`src/rtl/lane_rx_deserializer_pkg.sv`:
```
// Shared lane PHY definitions: symbol constants and receive FSM state encoding.
// Used by the lane transmitter, this deserializer and the un-striping stage.
package lane_rx_deserializer_pkg;

  localparam logic [7:0]  PHY_COM_SYMBOL  = 8'hBC;
  localparam logic [7:0]  PHY_IDLE_SYMBOL = 8'h7C;
  localparam int unsigned PHY_LOCK_COUNT  = 4;

  typedef enum logic [1:0] {
    SEARCH = 2'd0,
    ALIGN  = 2'd1,
    ACTIVE = 2'd2
  } lane_state_e;

  // True for fill symbols that must not be delivered as data.
  function automatic logic is_fill(input logic [7:0] sym,
                                   input logic [7:0] com,
                                   input logic [7:0] idle);
    return (sym == com) || (sym == idle);
  endfunction

endpackage

```
`src/rtl/lane_rx_deserializer_if.sv`:
```
// Lane receive bundle.
//   serial_in   : serial bit stream, MSB of each byte first
//   data_out    : last received data byte
//   valid_out   : data_out holds a data (non-fill) byte
//   byte_strobe : one-cycle pulse per byte boundary while active
//   active      : lane locked and delivering data
// master = source/consumer side, slave = deserializer.
interface lane_rx_deserializer_if;
  logic       serial_in;
  logic [7:0] data_out;
  logic       valid_out;
  logic       byte_strobe;
  logic       active;

  modport master (output serial_in,
                  input  data_out, valid_out, byte_strobe, active);
  modport slave  (input  serial_in,
                  output data_out, valid_out, byte_strobe, active);
endinterface

```
`src/rtl/lane_rx_deserializer_shift8.sv`:
```
// lane_shift8: serial shift register plus 3-bit bit counter.
//   clk_i, rst_n_i : clock, async active-low reset
//   serial_i       : incoming bit
//   clr_i          : synchronous bit counter clear (counter reads 0 next cycle)
//   window_o       : byte completing on this edge, {sr[6:0], serial_i}
//   boundary_o     : this edge closes a byte (bit counter == 7)
module lane_shift8 (
  input  logic       clk_i,
  input  logic       rst_n_i,
  input  logic       serial_i,
  input  logic       clr_i,
  output logic [7:0] window_o,
  output logic       boundary_o
);

  // Only the low seven bits of the 8-bit shift register are ever observed,
  // so the oldest bit is not stored.
  logic [6:0] sr_q;
  logic [2:0] bit_cnt_q;

  always_ff @(posedge clk_i or negedge rst_n_i) begin
    if (!rst_n_i) begin
      sr_q      <= '0;
      bit_cnt_q <= '0;
    end else begin
      sr_q      <= {sr_q[5:0], serial_i};
      bit_cnt_q <= clr_i ? '0 : bit_cnt_q + 3'd1;
    end
  end

  assign window_o   = {sr_q, serial_i};
  assign boundary_o = (bit_cnt_q == 3'd7);

endmodule

```
`src/rtl/lane_rx_deserializer.sv`:
```
// lane_rx_deserializer: per-lane receive front end.
// Hunts for the COM symbol on every bit, then checks for LOCK_COUNT COMs on
// consecutive byte boundaries before going active. Once active, every byte
// boundary pulses byte_strobe; data bytes are delivered with valid_out,
// COM/IDLE fill drops valid_out and holds data_out.
//   clk   : bit clock
//   reset : async active-low reset
//   lane  : serial input and byte outputs (slave modport)
module lane_rx_deserializer
  import lane_rx_deserializer_pkg::*;
#(
  parameter logic [7:0]  COM_SYMBOL  = PHY_COM_SYMBOL,
  parameter logic [7:0]  IDLE_SYMBOL = PHY_IDLE_SYMBOL,
  parameter int unsigned LOCK_COUNT  = PHY_LOCK_COUNT
) (
  input  logic                          clk,
  input  logic                          reset,
  lane_rx_deserializer_if.slave         lane
);

  localparam logic [3:0] LOCK_CNT = LOCK_COUNT[3:0];

  lane_state_e state_q, state_d;
  logic [3:0]  com_cnt_q, com_cnt_d;
  logic [7:0]  data_q, data_d;
  logic        valid_q, valid_d;
  logic        strobe_q, strobe_d;
  logic        clr;
  logic [7:0]  window;
  logic        boundary;

  lane_shift8 u_shift (
    .clk_i      (clk),
    .rst_n_i    (reset),
    .serial_i   (lane.serial_in),
    .clr_i      (clr),
    .window_o   (window),
    .boundary_o (boundary)
  );

  always_ff @(posedge clk or negedge reset) begin
    if (!reset) begin
      state_q   <= SEARCH;
      com_cnt_q <= '0;
      data_q    <= '0;
      valid_q   <= 1'b0;
      strobe_q  <= 1'b0;
    end else begin
      state_q   <= state_d;
      com_cnt_q <= com_cnt_d;
      data_q    <= data_d;
      valid_q   <= valid_d;
      strobe_q  <= strobe_d;
    end
  end

  always_comb begin
    state_d   = state_q;
    com_cnt_d = com_cnt_q;
    data_d    = data_q;
    valid_d   = valid_q;
    strobe_d  = 1'b0;
    clr       = 1'b0;
    unique case (state_q)
      SEARCH: begin
        // Bit counter is free-running here; a match re-phases it so the
        // next boundary lands 8 edges later.
        if (window == COM_SYMBOL) begin
          clr       = 1'b1;
          com_cnt_d = 4'd1;
          state_d   = (LOCK_COUNT == 1) ? ACTIVE : ALIGN;
        end
      end
      ALIGN: begin
        if (boundary) begin
          if (window == COM_SYMBOL) begin
            com_cnt_d = com_cnt_q + 4'd1;
            if (com_cnt_q + 4'd1 == LOCK_CNT) state_d = ACTIVE;
          end else begin
            com_cnt_d = '0;
            state_d   = SEARCH;
          end
        end
      end
      ACTIVE: begin
        if (boundary) begin
          strobe_d = 1'b1;
          if (is_fill(window, COM_SYMBOL, IDLE_SYMBOL)) begin
            valid_d = 1'b0;
          end else begin
            data_d  = window;
            valid_d = 1'b1;
          end
        end
      end
      default: state_d = SEARCH;
    endcase
  end

  assign lane.data_out    = data_q;
  assign lane.valid_out   = valid_q;
  assign lane.byte_strobe = strobe_q;
  assign lane.active      = (state_q == ACTIVE);

endmodule

```
`src/flat_wrapper.sv`:
```
// flat-port wrapper written by rule: the top's interface ports become plain ports
module lane_rx_deserializer_flat import lane_rx_deserializer_pkg::*;
#(
  parameter logic [7:0]  COM_SYMBOL  = PHY_COM_SYMBOL,
  parameter logic [7:0]  IDLE_SYMBOL = PHY_IDLE_SYMBOL,
  parameter int unsigned LOCK_COUNT  = PHY_LOCK_COUNT
)
  (clk, reset, lane_serial_in, lane_data_out, lane_valid_out, lane_byte_strobe, lane_active);
  lane_rx_deserializer_if lane_i ();
  input  logic clk;
  input  logic reset;
  input wire logic [$bits(lane_i.serial_in)-1:0] lane_serial_in;
  output wire logic [$bits(lane_i.data_out)-1:0] lane_data_out;
  output wire logic [$bits(lane_i.valid_out)-1:0] lane_valid_out;
  output wire logic [$bits(lane_i.byte_strobe)-1:0] lane_byte_strobe;
  output wire logic [$bits(lane_i.active)-1:0] lane_active;
  assign lane_i.serial_in = lane_serial_in;
  assign lane_data_out = lane_i.data_out;
  assign lane_valid_out = lane_i.valid_out;
  assign lane_byte_strobe = lane_i.byte_strobe;
  assign lane_active = lane_i.active;
  lane_rx_deserializer #(.COM_SYMBOL(COM_SYMBOL), .IDLE_SYMBOL(IDLE_SYMBOL), .LOCK_COUNT(LOCK_COUNT)) u_core (.clk(clk), .reset(reset), .lane(lane_i));
endmodule
```
`config.mk`:
```
export PLATFORM = ihp-sg13g2
export DESIGN_NAME = lane_rx_deserializer_flat
export DESIGN_NICKNAME = d
export VERILOG_FILES = /design/src/rtl/lane_rx_deserializer_pkg.sv /design/src/rtl/lane_rx_deserializer_if.sv /design/src/rtl/lane_rx_deserializer_shift8.sv /design/src/rtl/lane_rx_deserializer.sv /design/src/flat_wrapper.sv
export SDC_FILE = /design/constraint.sdc
export NUM_CORES = 1
export LEC_CHECK = 0
export BUFFER_PORTS_ARGS = -buffer_cell sg13g2_buf_1
export CAP_MARGIN = 15
export CORE_ASPECT_RATIO = 1.1
export CORE_MARGIN = 25
export CORE_UTILIZATION = 47
export CTS_CLUSTER_DIAMETER = 100
export DETAILED_ROUTE_END_ITERATION = 10
export PLACE_DENSITY = 0.69
export REMOVE_ABC_BUFFERS = 1
export SLEW_MARGIN = 20
export SYNTH_ARGS = -nofsm -noshare
export SYNTH_HDL_FRONTEND = slang
export SYNTH_HIERARCHICAL = 1
export SYNTH_SLANG_ARGS = --single-unit
```
`constraint.sdc`:
```
create_clock -name clk -period 1.25 [get_ports clk]
set_input_delay 0.125 -clock clk [delete_from_list [all_inputs] [get_ports clk]]
set_output_delay 0.125 -clock clk [all_outputs]
set_load 0.02 [all_outputs]
```
==> run summary, run 1 <==
status: finished clean
most instantiated cells after synthesis: dfrbpq_1, o21ai_1, inv_1
Area Overhead vs Synth: 8.348%
synthesized flop and latch total: 26
vias per cell: 6.266
top cell type's share of synthesized area: 0.6169
final setup fails: 0
Resize count post-CTS: 0
R2R depth: 5
final WL: 3.124 mm
Clock Latency Late Sink: 0.20 ns
clock network fraction of total power: 0.123
VDD IR max: 5.562 mV
flop2flop setup slack: 0.12 ns
top-count cell post-synth: dfrbpq_1
clk sink count: 26
die area: 13530 um^2
post-route setup slack: 0.1186 ns
Ys Warns: 5
max-fanout violation count: 0
die width: 113.2 um
Switching Power: 449.5 uW
clk slew on worst S/H paths: 0.08 ns
GP Congestion: 0.4953
first-pass GRT wire length: 5.004 mm
CP startpoint kind: register
setup TNS: 0 ns
first-pass detailed-route iteration total: 4
largest net degree at the start of global routing: 9
Non-Filler Instances: 128
Worst Setup Slack post-DPL: 0.1502 ns
Worst Path Max Fanout: 5
initial antenna violation count: 0
gr usage total: 0.03470
most used cell along the critical path: or4_1
routed len/inst: 24.41 um
Critical-path top delay cell: dfrbpq_1
Synth Flop Type: dfrbpq_1
Worst Hold End: u_core/u_shift/sr_q[0]
setup bufs post-CTS: 0
sequential power share: 0.690
Max Slew Vio Count: 0
syn_area_per_cell: 20.05 um^2
Initial Util: 0.4863
Hold Startpoint: lane_serial_in
min Tclk post-route: 1.131 ns
Hold Path Stages: 1
Port Buffers: 13
Die H: 119.5 um
FMAX: 883.9 MHz
hpwl dp: 2.312 mm
row count: 18
TritonCTS Buffers: 5
clock skew: 0.008843 ns
Min-Delay Path Class: in -> reg
Syn Inst Count: 103
Reg-to-Reg End: u_core/com_cnt_q[3]
max_cap viols: 0
sequential share of the synthesized area: 0.6169
WS Path Type: reg -> reg
Power Density: 918.0 nW/um^2
I/O pin count: 14
vias in the first global route: 809
synthesized cell area: 2065 um^2
Distinct cells, synth: 24
clock root cell: buf_2
Well Taps: 0
critical path's top delay family: simple AND/OR/NAND/NOR gates
CP required: 1.34 ns
layout cell share with drive strength beyond 1: 0.07031
cell taking the most area after synthesis: dfrbpq_1
CP Data Arrival Time: 1.22 ns
CTS tree: done
drt first-iter violations: 94
crit path cell chain: nand4_1 > or4_1 > buf_1 > or4_1 > o21ai_1
CTS Hold Bufs: 0
combinational power share: 0.188
antenna cell count: 0
Slew @ Worst Pin: 0.3111 ns
top post-synthesis cells by area: dfrbpq_1, mux2_1, o21ai_1
total number of vias: 802
Fin. Hold Viols: 0
relative slew slack: 0.8759
NumNets Final: 131
Worst path max stage delay: 0.23 ns
DRC viols: 0
RSZ-0062 raised after global routing: no
Max clock buf depth: 2
Routed Antenna Nets: 0
RR Startpoint: u_core/u_shift/sr_q[4]
internal power: 1604 uW
static leakage: 0.1355 uW
Hold Slack: 0.07751 ns
Cell Count Post-Placement: 121
core footprint: 4246 um^2
Overflow after GRT: 0
Buf/Inv on CP: 1
crit path capture type: register
sw frac: 0.2189
# H-tree levels: 2
crit share post-route: 0.9051
layout make-up:
type / count / area (um^2)
clock inverter: 2 / 10.89
inverter: 9 / 48.99
multi-input combinational: 64 / 698.5
clock buffer: 5 / 45.36
fill: 237 / 2009
sequential: 26 / 1274
timing repair buffer: 22 / 159.7
state kept, by name, indices dropped and copies added, names as in the netlist:
name and flops:
u_core/u_shift/sr_q 7, u_core/state_q 2, u_core/lane.byte_strobe 1, u_core/lane.valid_out 1, u_core/com_cnt_q 4, u_core/lane.data_out 8, u_core/u_shift/bit_cnt_q 3
worst max-delay path by stage:
| stage | slack (ns) | cells after the start | from | endpoint |
|---|---|---|---|---|
| 6_report | 0.12 | 5 | u_core/u_shift/sr_q[4] | u_core/com_cnt_q[3] |
| 5_1_grt | 0.03 | 5 | u_core/u_shift/sr_q[6] | u_core/com_cnt_q[3] |
| 4_1_cts | 0.12 | 5 | u_core/u_shift/sr_q[6] | u_core/com_cnt_q[3] |
| 3_5_place_dp | 0.15 | 5 | u_core/u_shift/sr_q[4] | u_core/com_cnt_q[3] |
| 3_3_place_gp | 0.19 | 5 | u_core/u_shift/sr_q[4] | u_core/com_cnt_q[3] |
| 2_1_floorplan | 0.14 | 4 | u_core/state_q[1] | u_core/lane.data_out[2] |
power by group through the flow:
stage                     combinational (uW)  clock (uW)  sequential [uW]
after floorplan                          169           0             1520
after global placement                   390           0             1440
after detailed placement                 393           0             1440
after CTS                                400         257             1420
after global routing                     426         283             1430
final                                    385         252             1420
metal layers:
layer | vias to the layer above | track usage | wire length [um]
Metal5 | - | 0 | 0
Metal4 | 0 | 0 | 48
Metal3 | 10 | 0.05053 | 1346
Metal2 | 365 | 0.09330 | 1730
Metal1 | 427 | - | -
logic make-up after synthesis:
group	count (synthesis)	share of synthesized area
xor+xnor	2	0.01406
flops	26	0.6169
compound gates	18	0.08434
mux	6	0.05273
buf+inv	13	0.04482
simple gates	38	0.1872
layout by cell type, fill, tap and decap left out, types with 2 or more instances in the layout:
master and count:
nand2_1 6, nand3b_1 3, nor3_1 2, a21oi_1 5, nand4_1 5, nand3_1 4
nor2b_1 4, or4_1 2, buf_2 5, inv_1 11, dfrbpq_1 26, nor2_1 5
nand2b_1 2, nor4_2 2, xnor2_1 2, mux2_1 6, o21ai_1 10, buf_1 22
stage by stage:
stage                       util  instance area [um^2]  total power [uW]
after floorplan                -                  2021              1686
after global placement    0.5137                  2181              1826
after detailed placement  0.5137                  2181              1836
after CTS                 0.5269                  2237              2077
after global routing      0.5269                  2237              2143
final                     0.5269                  2237              2054
Power figures use the tool's default switching activity.
==> inputs of run 2 (changes only) <==
--- a/config.mk
+++ b/config.mk
@@ -5,14 +5,14 @@
 export SDC_FILE = /design/constraint.sdc
 export NUM_CORES = 1
 export LEC_CHECK = 0
+export ABC_AREA = 1
 export BUFFER_PORTS_ARGS = -buffer_cell sg13g2_buf_1
 export CAP_MARGIN = 15
 export CORE_ASPECT_RATIO = 1.1
-export CORE_MARGIN = 25
-export CORE_UTILIZATION = 47
+export CORE_MARGIN = 20
+export CORE_UTILIZATION = 29
 export CTS_CLUSTER_DIAMETER = 100
 export DETAILED_ROUTE_END_ITERATION = 10
-export PLACE_DENSITY = 0.69
 export REMOVE_ABC_BUFFERS = 1
 export SLEW_MARGIN = 20
 export SYNTH_ARGS = -nofsm -noshare
==> run 2 against run 1 <==
  * Global-route usage down 0.51 points
  * Clock skew down 0.0025 ns
  * Design area is essentially flat
  * Clock power is 28% higher
  * Register-to-register slack gained 0.09 ns
  * Fmax up 8.2%
  * Synthesized cell count is 13% higher
  * Setup slack better by 0.086 ns
  * Sequential power down 20%
  * Wire length decreased by 6.5%
  * First-iteration DRC count shrank 68%
  * Total power shrank 27%
  * Critical endpoint is now u_core/lane.data_out[3]
==> run summary, run 2 <==
CP startpoint kind: register (unchanged)
total power: 1496 uW (was 2054 uW)
crit share post-route: 0.8366 (was 0.9051)
Power Density: 669.3 nW/um^2 (was 918.0 nW/um^2)
Area Overhead vs Synth: 9.804% (was 8.348%)
Port Buffers: 13 (unchanged)
antenna cell count: 0 (unchanged)
GP Congestion: 0.4531 (was 0.4953)
die width: 119.9 um (was 113.2 um)
Syn Inst Count: 116 (was 103)
clk slew on worst S/H paths: 0.05 ns (was 0.08 ns)
combinational power share: 0.031 (was 0.188)
static leakage: 0.2811 uW (was 0.1355 uW)
routed len/inst: 20.86 um (was 24.41 um)
top-count cell post-synth: dfrbpq_1 (unchanged)
Distinct cells, synth: 21 (was 24)
first-pass detailed-route iteration total: 4 (unchanged)
Die H: 127.9 um (was 119.5 um)
gr usage total: 0.02955 (was 0.03470)
Critical-path top delay cell: dfrbpq_1 (unchanged)
setup TNS: 0 ns (unchanged)
Fin. Hold Viols: 0 (unchanged)
Well Taps: 0 (unchanged)
CTS Hold Bufs: 0 (unchanged)
synthesized flop and latch total: 26 (unchanged)
Routed Antenna Nets: 0 (unchanged)
vias per cell: 5.564 (was 6.266)
I/O pin count: 14 (unchanged)
die area: 15330 um^2 (was 13530 um^2)
sequential power share: 0.753 (was 0.690)
status: finished clean (unchanged)
WS Path Type: reg -> reg (unchanged)
RSZ-0062 raised after global routing: no (unchanged)
Clock Latency Late Sink: 0.19 ns (was 0.20 ns)
clock root cell: buf_4 (was buf_2)
internal power: 1283 uW (was 1604 uW)
Synth Flop Type: dfrbpq_1 (unchanged)
sw frac: 0.1423 (was 0.2189)
sequential share of the synthesized area: 0.6257 (was 0.6169)
critical path's top delay family: simple AND/OR/NAND/NOR gates (unchanged)
most instantiated cells after synthesis: dfrbpq_1, nand2_1, inv_1 (was dfrbpq_1, o21ai_1, inv_1)
Overflow after GRT: 0 (unchanged)
final WL: 2.920 mm (was 3.124 mm)
Ys Warns: 5 (unchanged)
top post-synthesis cells by area: dfrbpq_1, nand2_1, o21ai_1 (was dfrbpq_1, mux2_1, o21ai_1)
row count: 22 (was 18)
CP required: 1.31 ns (was 1.34 ns)
VDD IR max: 5.577 mV (was 5.562 mV)
hpwl dp: 2.307 mm (was 2.312 mm)
syn_area_per_cell: 17.55 um^2 (was 20.05 um^2)
DRC viols: 0 (unchanged)
Min-Delay Path Class: in -> reg (unchanged)
first-pass GRT wire length: 4.903 mm (was 5.004 mm)
initial antenna violation count: 0 (unchanged)
setup bufs post-CTS: 0 (unchanged)
most common cell after layout, fill and taps aside: dfrbpq_1 (unchanged)
max_cap viols: 0 (unchanged)
crit path cell chain: nand3_1 > inv_1 > nor2b_2 > nand2_2 > buf_1 > o21ai_1 (was nand4_1 > or4_1 > buf_1 > or4_1 > o21ai_1)
Resize count post-CTS: 0 (unchanged)
final setup fails: 0 (unchanged)
largest net degree at the start of global routing: 9 (unchanged)
synthesized cell area: 2036 um^2 (was 2065 um^2)
Buf/Inv on CP: 2 (was 1)
FMAX: 956.3 MHz (was 883.9 MHz)
core footprint: 6626 um^2 (was 4246 um^2)
relative slew slack: 0.8754 (was 0.8759)
min Tclk post-route: 1.046 ns (was 1.131 ns)
# H-tree levels: 2 (unchanged)
Hold Slack: 0.02439 ns (was 0.07751 ns)
vias in the first global route: 800 (was 809)
Worst path max stage delay: 0.22 ns (was 0.23 ns)
Initial Util: 0.3072 (was 0.4863)
Slew @ Worst Pin: 0.3123 ns (was 0.3111 ns)
Max Slew Vio Count: 0 (unchanged)
top cell type's share of synthesized area: 0.6257 (was 0.6169)
drt first-iter violations: 30 (was 94)
clk sink count: 26 (unchanged)
CTS tree: done (unchanged)
most frequent cells in the layout: dfrbpq_1, buf_1, nand2_1 (was dfrbpq_1, buf_1, inv_1)
clock skew: 0.006385 ns (was 0.008843 ns)
crit path capture type: register (unchanged)
NumNets Final: 143 (was 131)
Max clock buf depth: 2 (unchanged)
TritonCTS Buffers: 5 (unchanged)
number of flip-flops under the largest register name: 8 (unchanged)
cell taking the most area after synthesis: dfrbpq_1 (unchanged)
Switching Power: 213.0 uW (was 449.5 uW)
max-fanout violation count: 0 (unchanged)
layout cell share with drive strength beyond 1: 0.1357 (was 0.07031)
clock network fraction of total power: 0.216 (was 0.123)
Worst Path Max Fanout: 8 (was 5)
total number of vias: 779 (was 802)
CP Data Arrival Time: 1.10 ns (was 1.22 ns)
## run 2: layout make-up
cell class	instances	area, um^2
multi-input cells	70	633.2
clock inverters	2	10.89
flip-flops and latches	26	1274
fillers	444	4391
inverters	18	107.1
repair buffers	19	137.9
clock buffers	5	72.58
## run 2: power by group through the flow
stage	registers (uW)	logic, uW	clock network [uW]
finish	1130	46.9	323
global route	1130	54.1	356
CTS	1130	48.7	333
detailed placement	1140	48.5	0
global placement	1140	47.5	0
floorplan	1150	15.0	0
## run 2: cells by family (layout without fill, tap and decap cells)
kind of cell    count (synthesis)  after routing  synth area share
simple gates                   53             53            0.2273
flops                          26             26            0.6257
buf+inv                        20             44           0.06328
compound gates                 14             14           0.06239
xor+xnor                        3              3           0.02139
## run 2: final timing paths
kind,from,end,slack [ns],cells after the start
max reg2reg,u_core/u_shift/bit_cnt_q[1],u_core/lane.data_out[3],0.20,6
min in group asynchronous,reset,u_core/u_shift/sr_q[4],0.24,1
max in group asynchronous,reset,u_core/lane.valid_out,0.72,2
min,lane_serial_in,u_core/u_shift/sr_q[0],0.02,1
max,u_core/u_shift/bit_cnt_q[1],u_core/lane.data_out[3],0.20,6
min reg2reg,u_core/u_shift/sr_q[0],u_core/u_shift/sr_q[1],0.22,0
## run 2: metrics by stage
stage | util | instance area (um^2) | worst slack [ns] | std cells
3_5_place_dp | 0.3248 | 2152 | 0.2244 | 133
5_1_grt | 0.3373 | 2235 | 0.08337 | 140
6_report | 0.3373 | 2235 | 0.2043 | 140
4_1_cts | 0.3373 | 2235 | 0.2002 | 140
2_1_floorplan | - | 2014 | 0.3516 | 114
3_3_place_gp | 0.3248 | 2152 | 0.2487 | 133
## run 2: layer usage
layer / routed length, um / up-vias / GRT usage / part of all wire
Metal1: - / 434 / - / -
Metal2: 1682 / 343 / 0.07916 / 0.58
Metal3: 1226 / 2 / 0.04371 / 0.42
Metal4: 11 / 0 / 0 / 0.0038
Metal5: 0 / - / 0 / 0
==> inputs of run 3 (changes only) <==
==> constraint.sdc (replaced) <==
create_clock -name clk -period 1 [get_ports clk]
set_input_delay 0.1 -clock clk [delete_from_list [all_inputs] [get_ports clk]]
set_output_delay 0.1 -clock clk [all_outputs]
set_load 0.02 [all_outputs]
==> run 3 against run 2 <==
  * Via count rose by 4.0%
  * Count of clock-buffer cells in the layout unchanged
  * Non-clock buffer count rose by 5
  * Critical path depth unchanged
  * Critical path type unchanged
==> run summary, run 3 (synthesis results as in run 2) <==
Worst Path Max Fanout: 4 (was 8)
GP Congestion: 0.4531 (unchanged)
DRC viols: 0 (unchanged)
layout cell share with drive strength beyond 1: 0.1793 (was 0.1357)
total power: 1875 uW (was 1496 uW)
max-fanout violation count: 0 (unchanged)
crit path capture type: register (unchanged)
status: finished clean (unchanged)
Buf/Inv on CP: 2 (unchanged)
Min-Delay Path Class: in -> reg (unchanged)
critical path's top delay family: simple AND/OR/NAND/NOR gates (unchanged)
crit path cell chain: nand3_1 > inv_1 > nor2b_2 > nand2_2 > buf_1 > o21ai_1 (unchanged)
die width: 119.9 um (unchanged)
max_cap viols: 0 (unchanged)
# H-tree levels: 2 (unchanged)
die area: 15330 um^2 (unchanged)
Die H: 127.9 um (unchanged)
I/O pin count: 14 (unchanged)
Hold Startpoint: lane_serial_in (unchanged)
first-pass detailed-route iteration total: 3 (was 4)
antenna cell count: 0 (unchanged)
relative slew slack: 0.9157 (was 0.8754)
Port Buffers: 13 (unchanged)
Max Slew Vio Count: 0 (unchanged)
Slew @ Worst Pin: 0.2114 ns (was 0.3123 ns)
Non-Filler Instances: 145 (was 140)
drt first-iter violations: 31 (was 30)
clock skew: 0.0006856 ns (was 0.006385 ns)
most common cell after layout, fill and taps aside: dfrbpq_1 (unchanged)
FMAX: 1067 MHz (was 956.3 MHz)
vias in the first global route: 819 (was 800)
Cell Count Post-Placement: 134 (was 133)
most frequent cells in the layout: dfrbpq_1, buf_1, nand2_1 (unchanged)
core footprint: 6626 um^2 (unchanged)
Clock Latency Late Sink: 0.19 ns (about the same)
Worst path max stage delay: 0.21 ns (was 0.22 ns)
hpwl dp: 2.312 mm (was 2.307 mm)
Max clock buf depth: 2 (unchanged)
initial antenna violation count: 0 (unchanged)
crit share post-route: 0.9368 (was 0.8366)
Routed Antenna Nets: 0 (unchanged)
total number of vias: 810 (was 779)
NumNets Final: 148 (was 143)
Worst setup startpoint: u_core/u_shift/bit_cnt_q[0] (was u_core/u_shift/bit_cnt_q[1])
Well Taps: 0 (unchanged)
row count: 22 (unchanged)
clock root cell: buf_4 (unchanged)
number of flip-flops under the largest register name: 8 (unchanged)
Initial Util: 0.3072 (unchanged)
clk slew on worst S/H paths: 0.05 ns (about the same)
Fin. Hold Viols: 0 (unchanged)
static leakage: 0.2778 uW (was 0.2811 uW)
WS Path Type: reg -> reg (unchanged)
RR Startpoint: u_core/u_shift/bit_cnt_q[0] (was u_core/u_shift/bit_cnt_q[1])
TritonCTS Buffers: 5 (unchanged)
CP required: 1.07 ns (was 1.31 ns)
Overflow after GRT: 0 (unchanged)
post-route setup slack: 0.06315 ns (was 0.2043 ns)
VDD IR max: 2.567 mV (was 5.577 mV)
setup TNS: 0 ns (unchanged)
min Tclk post-route: 0.9368 ns (was 1.046 ns)
clk sink count: 26 (unchanged)
routed len/inst: 20.74 um (was 20.86 um)
vias per cell: 5.586 (was 5.564)
CP Data Arrival Time: 1.00 ns (was 1.10 ns)
CP startpoint kind: register (unchanged)
largest net degree at the start of global routing: 9 (unchanged)
final setup fails: 0 (unchanged)
Critical-path top delay cell: dfrbpq_2 (was dfrbpq_1)
Power Density: 814.5 nW/um^2 (was 669.3 nW/um^2)
Worst Setup Slack post-DPL: -0.01011 ns (was 0.2244 ns)
final WL: 3.007 mm (was 2.920 mm)
CTS tree: done (unchanged)
Area Overhead vs Synth: 13.10% (was 9.804%)
# fillers: 439 (was 444)
first-pass GRT wire length: 4.903 mm (unchanged)
gr usage total: 0.02901 (was 0.02955)
run 3: tightest hold or removal path, delay by kind of cell:
kind / cells / cell delay (ns)
buf+inv: 2 / 0.10
compound gates: 1 / 0.06
run 3: per-stage QoR:
| stage | utilization | hold WS, ns | instance area (um^2) |
|---|---|---|---|
| global placement | 0.3261 | 0.2060 | 2161 |
| CTS | 0.3398 | 0.001230 | 2252 |
| detailed placement | 0.3261 | 0.2073 | 2161 |
| floorplan | - | 0.1322 | 2014 |
| global route | 0.3475 | 0.1225 | 2302 |
| finish | 0.3475 | 0.1005 | 2302 |
run 3: power by group:
group / switching (uW) / total [uW] / internal, uW
Combinational: 42.4 / 61.7 / 19.2
Sequential: 11.8 / 1410 / 1400
Clock: 215 / 406 / 191
Total: 269 / 1880 / 1610
run 3: cell type report:
type | count | area, um^2 | area share
inverter | 18 | 107.1 | 0.04649
sequential | 26 | 1277 | 0.5548
clock inverter | 2 | 10.89 | 0.004728
timing repair buffer | 24 | 194.1 | 0.08432
multi-input combinational | 70 | 640.5 | 0.2782
clock buffer | 5 | 72.58 | 0.03152
run 3: what timing repair did:
| action | 4_1_cts | 5_1_grt |
|---|---|---|
| hold buffers | 0 | 1 |
| hold endpoints to repair | 0 | 1 |
| setup buffers | 1 | 2 |
| pin swaps | 1 | 1 |
| gates resized for setup | 0 | 7 |
| endpoints found under the setup margin | 6 | 17 |
run 3: metal layers:
layer   routed length, um  global-route usage  part of all wire  vias to the layer above
Metal5                  0                   0                 0                        -
Metal4                 14                   0            0.0047                        0
Metal3               1231             0.04230              0.41                        4
Metal2               1761             0.07853              0.59                      362
Metal1                  -                   -                 -                      444
run 3: final timing paths:
check                           slack [ns]  cells past startpoint                       to
max in group asynchronous             0.51                      2  u_core/lane.data_out[1]
worst min-delay path                  0.10                      3  u_core/lane.data_out[0]
worst max-delay path                  0.06                      6  u_core/lane.data_out[4]
worst max register to register        0.06                      6  u_core/lane.data_out[4]
worst min register to register        0.22                      0   u_core/u_shift/sr_q[1]
min in group asynchronous             0.21                      1   u_core/u_shift/sr_q[4]
